<file path="src/rtl/adder_csa_pipe.sv">
// rtl/adder_csa_pipe.sv - two-stage carry-select add/sub with valid/ready handshake
// Stage 1 builds per-block candidate sums; stage 2 ripples block carries to pick them.
module adder_csa_pipe #(
  parameter int WIDTH = 32,
  parameter int BLK   = 4
) (
  input  logic             clk,
  input  logic             rst,
  input  logic             in_valid,
  output logic             in_ready,
  input  logic [WIDTH-1:0] a,
  input  logic [WIDTH-1:0] b,
  input  logic             cin,
  input  logic             sub,
  output logic             out_valid,
  input  logic             out_ready,
  output logic [WIDTH-1:0] sum,
  output logic             cout,
  output logic             ovf
);

  localparam int NBLK = WIDTH / BLK;

  logic             adv;
  logic             take;
  logic [WIDTH-1:0] b_eff;
  logic             c0;
  logic [BLK:0]     t0;
  logic [BLK:0]     t1;

  logic                      v1_d, v1_q;
  logic [NBLK-1:0][BLK-1:0]  s0_d, s0_q, s1_d, s1_q;
  logic [NBLK-1:0]           co0_d, co0_q, co1_d, co1_q;
  logic                      cm0_d, cm0_q, cm1_d, cm1_q;

  logic             v2_d, v2_q;
  logic [WIDTH-1:0] sum_d, sum_q;
  logic             cout_d, cout_q;
  logic             ovf_d, ovf_q;

  logic [WIDTH-1:0] sel_sum;
  logic             sel_c;
  logic             sel_cm;

  assign adv      = !v2_q || out_ready;
  assign take     = adv && in_valid;
  assign in_ready = adv;

  // Block 0 already knows its carry-in, so both of its candidates use c0 and
  // stage 2 can treat every block uniformly.
  always_comb begin
    b_eff = sub ? ~b : b;
    c0    = sub ? ~cin : cin;
    t0    = '0;
    t1    = '0;
    v1_d  = adv ? in_valid : v1_q;
    s0_d  = s0_q;
    s1_d  = s1_q;
    co0_d = co0_q;
    co1_d = co1_q;
    cm0_d = cm0_q;
    cm1_d = cm1_q;
    if (take) begin
      for (int k = 0; k < NBLK; k++) begin
        t0 = {1'b0, a[k*BLK +: BLK]} + {1'b0, b_eff[k*BLK +: BLK]}
           + {{BLK{1'b0}}, ((k == 0) ? c0 : 1'b0)};
        t1 = {1'b0, a[k*BLK +: BLK]} + {1'b0, b_eff[k*BLK +: BLK]}
           + {{BLK{1'b0}}, ((k == 0) ? c0 : 1'b1)};
        s0_d[k]  = t0[BLK-1:0];
        s1_d[k]  = t1[BLK-1:0];
        co0_d[k] = t0[BLK];
        co1_d[k] = t1[BLK];
      end
      // Carry into the MSB recovered from the top block's sum bit.
      cm0_d = t0[BLK-1] ^ a[WIDTH-1] ^ b_eff[WIDTH-1];
      cm1_d = t1[BLK-1] ^ a[WIDTH-1] ^ b_eff[WIDTH-1];
    end
  end

  always_comb begin
    sel_c   = 1'b0;
    sel_cm  = 1'b0;
    sel_sum = '0;
    for (int k = 0; k < NBLK; k++) begin
      sel_sum[k*BLK +: BLK] = sel_c ? s1_q[k] : s0_q[k];
      if (k == NBLK - 1) begin
        sel_cm = sel_c ? cm1_q : cm0_q;
      end
      sel_c = sel_c ? co1_q[k] : co0_q[k];
    end
  end

  always_comb begin
    v2_d   = adv ? v1_q : v2_q;
    sum_d  = sum_q;
    cout_d = cout_q;
    ovf_d  = ovf_q;
    if (adv && v1_q) begin
      sum_d  = sel_sum;
      cout_d = sel_c;
      ovf_d  = sel_cm ^ sel_c;
    end
  end

  always_ff @(posedge clk) begin
    if (rst) begin
      v1_q   <= 1'b0;
      s0_q   <= '0;
      s1_q   <= '0;
      co0_q  <= '0;
      co1_q  <= '0;
      cm0_q  <= 1'b0;
      cm1_q  <= 1'b0;
      v2_q   <= 1'b0;
      sum_q  <= '0;
      cout_q <= 1'b0;
      ovf_q  <= 1'b0;
    end else begin
      v1_q   <= v1_d;
      s0_q   <= s0_d;
      s1_q   <= s1_d;
      co0_q  <= co0_d;
      co1_q  <= co1_d;
      cm0_q  <= cm0_d;
      cm1_q  <= cm1_d;
      v2_q   <= v2_d;
      sum_q  <= sum_d;
      cout_q <= cout_d;
      ovf_q  <= ovf_d;
    end
  end

  assign out_valid = v2_q;
  assign sum       = sum_q;
  assign cout      = cout_q;
  assign ovf       = ovf_q;

endmodule

</file>
<file path="config.mk">
export PLATFORM = ihp-sg13g2
export DESIGN_NAME = adder_csa_pipe
export DESIGN_NICKNAME = d
export VERILOG_FILES = /design/src/rtl/adder_csa_pipe.sv
export SDC_FILE = /design/constraint.sdc
export NUM_CORES = 1
export LEC_CHECK = 0
export BUFFER_PORTS_ARGS = -buffer_cell sg13g2_buf_2
export CORE_UTILIZATION = 62
export CTS_BUF_LIST = sg13g2_buf_8 sg13g2_buf_16
export CTS_CLUSTER_DIAMETER = 100
export DETAILED_ROUTE_END_ITERATION = 7
export PLACE_DENSITY = 0.86
export SETUP_SLACK_MARGIN = 0.1
export SLEW_MARGIN = 20
export SYNTH_ARGS = -nofsm -noshare
export SYNTH_HDL_FRONTEND = slang
export SYNTH_SLANG_ARGS = --single-unit
export TNS_END_PERCENT = 1
</file>
<file path="constraint.sdc">
create_clock -name clk -period 2.9 [get_ports clk]
set_input_delay 0.145 -clock clk [delete_from_list [all_inputs] [get_ports clk]]
set_output_delay 0.145 -clock clk [all_outputs]
set_load 0.1 [all_outputs]
</file>
==> run_results.csv, run 1 <==
group,metric,value,unit
place,portBuffers,105,
route,drtAntennaViolNets,0,
yosys,synth.avg_cell_area,13.9,sq um
yosys,synth_compound_area_frac,0.148,
sta,drv_fanout,1,
hold_path,min_path_type,"in2reg",
worst_setup_path,crit_type,"reg2reg",
sta,fmax,0.459,GHz
clocking,hold_buffers,0,
yosys,synth_simple_gate_area_share,0.259,
yosys,synth_top_area_frac,0.395,
clocking,clk_pin_slew_worst_paths,30,ps
job,cap_violations,0,
worst_setup_path,regToRegEndpoint,"ovf",
route,drc,0,
route,wl,30.5,mm
yosys,ys_warn_count,1,
clocking,cts_tree,"built",
sta,slew_violations,0,
hold_path,holdPathStages,3,
yosys,synth_comb_area_leader,"simple AND/OR/NAND/NOR gates",
floorplan,io_pins,106,
yosys,synth_top_area_cell,"dfrbpq_1",
cells_and_area,fin_nets,1332,
clocking,cts_sinks,113,
sta,worst_slack,720,ps
sta,fin_crit_sh,0.752,
run_status,violations,"max-fanout violations",
cells_and_area,final_cells,1275,
route,drt-initial-drc-count,450,
sta,tns,0,ps
place,dp_hpwl,21.9,mm
clocking,cts-root-buf,"buf_8",
clocking,clock_latency,360,ps
sta,finalClockSkew,5.05,ps
floorplan,initial_core_util,0.635,
route,dr.pass1.iters,5,
place,dp_slack,857,ps
pwr,ir_worst_vdd,0.00554,V
place,place.gp.congestion,0.558,
cells_and_area,utilization,0.779,
sta,setup_viol,0,
grt,grt_pass1_vias,7596,
yosys,yosysUniqueCellTypes,31,
sta,fin_hold_ws,36.6,ps
yosys,ys_seq_area_frac,0.395,
cells_and_area,num_antenna_cells,0,
sta,rsz0062_at_grt,"no",
clocking,postCtsSetupBuffers,0,
route,viasPerCell,5.99,
worst_setup_path,cp_max_fo,8,
route,wl_per_cell,23.9,um
yosys,synthTopCellsByArea,"dfrbpq_1 (39%), nor2_1 (7.1%), xnor2_1 (6.5%)",
floorplan,tap_cells,0,
place,place_inst,1211,
grt,grt_max_degree,17,
sta,worstMarginPinSlew,406,ps
worst_setup_path,endpoint_kind,"flop",
hold_path,min_to,"co0_q[1]",
yosys,synthMuxAreaShare,0.0453,
cells_and_area,syn_to_final_growth,22.6,%
yosys,synth_cells,1011,
pwr,p_per_area,318,nW/um^2
worst_setup_path,rr_worst_depth,7,
clocking,cts_htree_levels,5,
route,vias,7632,
sta,finalHoldViolCount,0,
worst_setup_path,regToRegSetupSlack,720,ps
grt,overflow,0,
clocking,post_cts_resized,0,
yosys,ys_ff_latch,113,
pwr,leakage,0.422,uW
sta,post-route-min-period,2180,ps
floorplan,die-height,185,um
clocking,cts_buffers,49,
floorplan,core_area,22100,sq um
worst_setup_path,critPathRequiredTime,3140,ps
floorplan,die-area,34400,sq um
cells_and_area,layout-drive-gt1-share,0.122,
clocking,clockBufferDepth,3,
worst_setup_path,arrival,2420,ps
grt,antenna_found_initial,0,
run_status,outcome,"complete, but fails checks",
worst_setup_path,worstReg2RegStart,"co0_q[0]",
worst_setup_path,startpoint_type,"flop",
floorplan,rows,39,
floorplan,fp.dieW,185,um
grt,grt_first_pass_wirelength,47.9,mm
hold_path,hold_start,"a[7]",
yosys,syn_area,14000,sq um
sta,relSlewSlack,0.838,
grt,grt_usage,0.119,
yosys,synthXorXnorAreaFrac,0.0849,
critical path: stages, from the launching register on:
cell and delay [ps]:
dfrbpq_1 290, mux2_1 340, mux2_1 280, mux2_1 300
a221oi_1 410, nor2_2 180, or4_1 220, nand3_1 40
area by class of cell:
cell class / instances / area, sq um
clock inverters: 15 / 81.6
tie cells: 113 / 820
repair buffers: 180 / 1500
multi-input cells: 764 / 7540
clock buffers: 49 / 1500
fillers: 952 / 4880
inverters: 41 / 223
flip-flops and latches: 113 / 5540
power by group:
group	switching, uW	internal, uW	total, uW
clock network	652	1650	2300
registers	61.9	2290	2350
logic	521	292	813
total	1240	4230	5460
worst max path at each step:
stage,from,to,slack (ps),cells after the start
floorplan,out_valid,s1_q[19],1120,8
global placement,co0_q[0],ovf,970,7
detailed placement,co0_q[0],ovf,860,7
CTS,co0_q[0],ovf,790,7
global route,co0_q[0],ovf,620,7
finish,co0_q[0],ovf,720,7
state kept, by name (all words and copies together), names as in the netlist:
name,flops
cm0_q,1
cm1_q,1
co0_q,8
co1_q,7
cout,1
out_valid,1
ovf,1
s0_q,32
s1_q,28
sum,32
v1_q,1
stage by stage:
step | total power (uW) | instance area, sq um
after floorplan | 2950 | 14800
after global placement | 3120 | 15600
after detailed placement | 3140 | 15600
after CTS | 5450 | 17200
after global routing | 5630 | 17200
final | 5460 | 17200
cell usage in the layout, fill, tap and decap left out, types with 17 or more instances in the layout:
cell type / n
nor2_1: 138
dfrbpq_1: 113
tiehi: 113
nand2_1: 110
buf_2: 105
a21oi_1: 97
o21ai_1: 75
buf_1: 75
xnor2_1: 63
nor3_1: 57
inv_1: 56
mux2_1: 35
buf_8: 33
nor2b_1: 22
a221oi_1: 21
nand2b_1: 19
and2_1: 19
xor2_1: 19
nand3_1: 19
a22oi_1: 17
synthesized netlist by cell type:
cell,n
nand2_1,110
xnor2_1,63
tiehi,1
dfrbpq_1,113
nand3_1,19
a221oi_1,21
mux2_1,35
nor2b_1,22
nor2_2,1
nor2_1,138
a22oi_1,17
nor4_1,11
or4_1,9
inv_1,41
or3_1,3
a21oi_2,1
xor2_1,19
or2_1,9
o21ai_1,75
nand4_1,5
and3_1,3
a21oi_1,97
buf_2,8
buf_4,3
nand3b_1,10
and2_1,19
nor3_1,57
buf_1,80
nand2b_1,19
a21o_1,1
buf_8,1
per-layer routing:
layer | up-vias | wire, um | track usage | share of wire
Metal5 | - | 40 | 0 | 0.0013
Metal4 | 6 | 1480 | 0.00444 | 0.049
Metal3 | 275 | 13800 | 0.192 | 0.45
Metal2 | 3467 | 15100 | 0.291 | 0.50
Metal1 | 3884 | - | - | -
kinds of logic after synthesis:
logic type	after synthesis
flip-flops	113
buffers and inverters	133
other	1
XOR/XNOR	82
AO/OA/AOI/OAI	212
AND/OR/NAND/NOR	435
multiplexers	35
No activity file was read; power rests on OpenSTA's default activity.
==> run 2, diff against run 1 <==
Settings changed: CORE_UTILIZATION 62 to 54, PLACE_DENSITY 0.86 to 0.79.
Clock period 2.9 ns to 1.75 ns, I/O delays scaled along.
==> run_results.csv, run 2 (same netlist as run 1, synthesis figures left out) <==
group,metric,value,unit
run_status,outcome,"complete, but fails checks",
run_status,violations,"max-fanout violations",
floorplan,tap_cells,0,
sta,relSlewSlack,0.861,
clocking,clk_pin_slew_worst_paths,20,ps
clocking,clockBufferDepth,3,
clocking,cts_buffers,49,
sta,setup_viol,0,
grt,grt_max_degree,17,
route,drtAntennaViolNets,0,
cells_and_area,syn_to_final_growth,24.1,%
place,portBuffers,105,
worst_setup_path,startpoint_type,"flop",
grt,grt_first_pass_wirelength,45.3,mm
floorplan,fp.dieW,196,um
clocking,cts_tree,"built",
grt,overflow,0,
worst_setup_path,crit_type,"reg2reg",
floorplan,core_area,25500,sq um
hold_path,min_path_type,"in2reg",
floorplan,die-height,196,um
cells_and_area,n_fill_cell,1289,
route,drc,0,
cells_and_area,layout_common_cells,"nor2_1 (138), dfrbpq_1 (113), tiehi (113), buf_2 (112), nand2_1 (110)",
cells_and_area,final_common_cell,"nor2_1",
worst_setup_path,slowest_delay,320,ps
worst_setup_path,cpMostUsedCell,"mux2_1",
sta,fmax,0.641,GHz
place,place.gp.congestion,0.523,
pwr,p_per_area,517,nW/um^2
route,viasPerCell,5.62,
pwr,ir_worst_vdd,0.00668,V
cells_and_area,num_antenna_cells,0,
worst_setup_path,critical_path.slowest_cell,"a221oi_1",
route,vias,7272,
floorplan,initial_core_util,0.549,
sta,tns,0,ps
job,cap_violations,0,
worst_setup_path,regToRegSetupSlack,190,ps
clocking,clock_latency,360,ps
sta,drv_fanout,1,
grt,grt_usage,0.0988,
cells_and_area,layout-drive-gt1-share,0.127,
clocking,post_cts_resized,0,
route,wl,28.3,mm
place,dp_hpwl,22.2,mm
route,wl_per_cell,21.9,um
floorplan,io_pins,106,
route,drt-initial-drc-count,374,
sta,worst_slack,191,ps
worst_setup_path,critPathRequiredTime,1990,ps
worst_setup_path,arrival,1800,ps
cells_and_area,utilization,0.682,
grt,grt_pass1_vias,7507,
worst_setup_path,crit_path_cell_trace,"mux2_1 -> mux2_1 -> mux2_1 -> a221oi_1 -> nor2_2 -> or4_1 -> nand3_1",
sta,worstMarginPinSlew,347,ps
floorplan,die-area,38500,sq um
sta,rsz0062_at_grt,"no",
worst_setup_path,cp_max_fo,7,
sta,slew_violations,0,
grt,antenna_found_initial,0,
pwr,leakage,0.612,uW
sta,post-route-min-period,1560,ps
sta,fin_crit_sh,0.891,
place,dp_slack,215,ps
route,dr.pass1.iters,4,
sta,finalClockSkew,4.78,ps
hold_path,holdPathStages,3,
sta,finalHoldViolCount,0,
clocking,cts-root-buf,"buf_8",
worst_setup_path,endpoint_kind,"flop",
worst_setup_path,rr_worst_depth,7,
cells_and_area,fin_nets,1352,
floorplan,rows,42,
clocking,cts_sinks,113,
clocking,cts_htree_levels,5,
-- run 2: what timing repair did --
item	in CTS	in global routing
hold endpoints to repair	4	0
setup buffers	0	1
hold buffers	4	0
setup endpoints to repair	0	2
-- run 2: final timing paths --
kind / to / from
worst max-delay path: ovf / co0_q[0]
worst min-delay path: co0_q[5] / a[23]
worst max register to register: ovf / co0_q[0]
worst min register to register: sum[1] / s0_q[1]
-- run 2: worst max-delay path: cells and delay by family (launching register included) --
| kind | cells | cell delay, ps |
|---|---|---|
| AO/OA/AOI/OAI | 1 | 320 |
| multiplexers | 3 | 510 |
| flip-flops | 1 | 180 |
| AND/OR/NAND/NOR | 3 | 420 |
-- run 2: where the power goes --
group	switching (uW)	internal [uW]
sequential	89.9	3790
combinational	845	500
clock	1040	2730
-- run 2: area by class of cell --
class | instances | area (sq um) | share of cell area
Clock buffer | 49 | 1500 | 0.0864
Tie cell | 113 | 820 | 0.0471
Sequential cell | 113 | 5540 | 0.318
Inverter | 41 | 223 | 0.0128
Timing Repair Buffer | 200 | 1710 | 0.0981
Clock inverter | 15 | 81.6 | 0.00469
Multi-Input combinational cell | 764 | 7540 | 0.433
-- run 2: metrics by stage --
step                instance area (sq um)  power [uW]  hold slack [ps]  std cells
CTS                                 17400        9010             2.06       1294
detailed placement                  15800        5220              285       1226
global placement                    15800        5190              278       1226
global route                        17400        9300             25.1       1295
finish                              17400        9000             15.4       1295
floorplan                           14800        4890              233       1123
-- run 2: routing by layer --
metal	GRT usage	routed length (um)	up-vias
Metal3	0.172	13700	117
Metal1	-	-	3936
Metal4	0	483	3
Metal2	0.228	14100	3216
Metal5	0	30	-
==> run 3, diff against run 2 <==
Settings changed: ABC_AREA from default to 1, CORE_UTILIZATION 54 to 52, PLACE_DENSITY 0.79 to 0.78.
==> run_results.csv, run 3 <==
group,metric,value,unit
cells_and_area,syn_to_final_growth,30.0,%
yosys,ys_seq_area_frac,0.468,
route,dr.pass1.iters,4,
sta,rsz0062_at_grt,"no",
hold_path,holdPathStages,4,
pwr,combPwrFrac,0.138,
yosys,synth_simple_gate_area_share,0.150,
pwr,p_sw,1950,uW
worst_setup_path,arrival,1760,ps
route,drc,0,
place,place.gp.congestion,0.511,
hold_path,min_path_type,"in2reg",
clocking,clockBufferDepth,3,
worst_setup_path,startpoint_type,"flop",
clocking,cts-root-buf,"buf_8",
sta,tns,0,ps
cells_and_area,layout_common_cells,"a21oi_1 (133), buf_2 (114), tiehi (113), dfrbpq_1 (111), nand2_1 (103)",
floorplan,core_area,22100,sq um
floorplan,fp.dieW,186,um
pwr,sw_frac_of_total,0.219,
sta,worst_slack,237,ps
worst_setup_path,cp_max_fo,8,
sta,fmax,0.661,GHz
sta,relSlewSlack,0.905,
grt,antenna_found_initial,0,
floorplan,io_pins,106,
cells_and_area,num_antenna_cells,0,
cells_and_area,utilization,0.694,
sta,setup_viol,0,
pwr,leakage,0.523,uW
cells_and_area,final_common_cell,"a21oi_1",
yosys,yosysUniqueCellTypes,25,
place,place_inst,1011,
sta,worstMarginPinSlew,238,ps
cells_and_area,final_cells,1084,
yosys,synth_comb_area_leader,"compound AO/OA/AOI/OAI gates",
floorplan,tap_cells,0,
worst_setup_path,regToRegSetupSlack,240,ps
yosys,post-synth-top-count-cell,"a21oi_1",
route,vias,5603,
worst_setup_path,critPathRequiredTime,2000,ps
yosys,ys_ff_latch,113,
cells_and_area,fin_nets,1141,
yosys,synthXorXnorAreaFrac,0.119,
clocking,clock_latency,370,ps
yosys,synth_commonest_cells,"a21oi_1 (133), dfrbpq_1 (113), nand2_1 (104)",
floorplan,rows,39,
run_status,violations,"max-fanout violations",
clocking,cts_sinks,113,
grt,overflow,0,
route,wl,22.6,mm
sta,drv_fanout,1,
grt,grt_pass1_vias,5928,
yosys,synth_top_area_cell,"dfrbpq_1",
pwr,clkPwrFrac,0.425,
sta,fin_crit_sh,0.864,
yosys,ys.flop_type,"dfrbpq_1",
hold_path,min_to,"s0_q[0]",
yosys,synth.avg_cell_area,15.3,sq um
pwr,internal_power,6990,uW
sta,finalHoldViolCount,0,
yosys,synth_compound_area_frac,0.192,
sta,finalClockSkew,6.55,ps
hold_path,hold_start,"cin",
job,cap_violations,0,
worst_setup_path,rr_worst_depth,16,
floorplan,initial_core_util,0.534,
pwr,p_total,8940,uW
route,drtAntennaViolNets,0,
yosys,synth_cells,774,
pwr,ir_worst_vdd,0.00891,V
clocking,clk_pin_slew_worst_paths,20,ps
route,viasPerCell,5.17,
run_status,outcome,"complete, but fails checks",
cells_and_area,layout-drive-gt1-share,0.176,
worst_setup_path,worstReg2RegStart,"co0_q[0]",
clocking,cts_buffers,49,
pwr,seqPwrFrac,0.437,
pwr,p_per_area,582,nW/um^2
place,portBuffers,105,
route,drt-initial-drc-count,235,
yosys,ys_warn_count,1,
yosys,synthMuxAreaShare,0,
worst_setup_path,crit_type,"reg2reg",
route,wl_per_cell,20.9,um
place,dp_slack,30.7,ps
clocking,cts_tree,"built",
clocking,cts_htree_levels,5,
grt,grt_usage,0.0916,
floorplan,die-area,34500,sq um
worst_setup_path,endpoint_kind,"flop",
grt,grt_first_pass_wirelength,36.8,mm
floorplan,die-height,186,um
yosys,synth_top_area_frac,0.468,
yosys,syn_area,11800,sq um
worst_setup_path,regToRegEndpoint,"ovf",
sta,slew_violations,0,
sta,post-route-min-period,1510,ps
place,dp_hpwl,17.4,mm
grt,grt_max_degree,17,
yosys,synthTopCellsByArea,"dfrbpq_1 (47%), a21oi_1 (10%), nand2_1 (6.4%)",
[run 3: changes by cell type after synthesis, sizes merged, moves of 17 or more]
cell	delta
nand3	+18
mux2	-35
nor2	-108
xor2	+27
nor3	-57
a21o	+19
inv	+21
buf	-46
a221oi	-19
a22oi	-17
a21oi	+40
[run 3: worst max path at each step]
stage	end	depth (start not counted)	startpoint
floorplan	s0_q[10]	8	out_valid
global placement	ovf	14	co0_q[0]
detailed placement	ovf	14	co0_q[0]
CTS	ovf	16	co0_q[0]
global route	ovf	16	co0_q[0]
finish	ovf	16	co0_q[0]
[run 3: cell families (layout without fill, tap and decap cells)]
| family | Yosys count | in the layout |
|---|---|---|
| xor+xnor | 97 | 97 |
| compound gates | 238 | 238 |
| other cells | 1 | 113 |
| buf+inv | 108 | 306 |
| simple gates | 217 | 217 |
| flops | 113 | 113 |
[run 3: layout make-up]
cell class	instances	area, sq um
repair buffers	180	1610
clock inverters	15	81.6
tie cells	113	820
fillers	1108	6790
flip-flops and latches	113	5540
clock buffers	49	1500
inverters	62	350
multi-input cells	552	5450
[run 3: power groups by stage]
stage / Combinational, uW / Sequential, uW / Clock (uW)
2_1_floorplan: 767 / 4080 / 0
3_3_place_gp: 1180 / 3930 / 0
3_5_place_dp: 1200 / 3930 / 0
4_1_cts: 1230 / 3910 / 3820
5_1_grt: 1370 / 3930 / 3980
6_report: 1230 / 3910 / 3800
[run 3: worst max-delay path, stage by stage, from the launching register on]
cell and delay (ps):
dfrbpq_2 220, inv_8 40, nand2_2 30, nand2_2 90, nand2_2 70, nand2_2 70, nand2b_1 50, nand3_1 140
nand2_2 80, nand2b_2 100, nand3_1 70, buf_4 130, nand3b_1 110, nand2_1 70, nand2_2 50, nand2_2 30
a21oi_2 40
[run 3: routing by layer]
layer,track usage,part of all wire,vias to the layer above,wire (um)
Metal5,0,0,-,0
Metal4,0,0.022,0,489
Metal3,0.139,0.43,81,9620
Metal2,0.238,0.55,2388,12500
Metal1,-,-,3134,-
[run 3: repair_timing]
action                                 in CTS  in global routing
endpoints found under the hold margin       6                  0
pin swaps                                   1                  1
setup buffers                               4                  1
resized for setup                           0                  1
setup endpoints to repair                   5                  6
hold buffers                                4                  0
cloned                                      0                  0
[run 3: metrics by stage]
step | hold slack [ps] | instance area [sq um]
finish | 33.6 | 15400
global route | 43.2 | 15400
detailed placement | 251 | 13600
global placement | 243 | 13600
floorplan | 209 | 12600
CTS | 21.9 | 15400
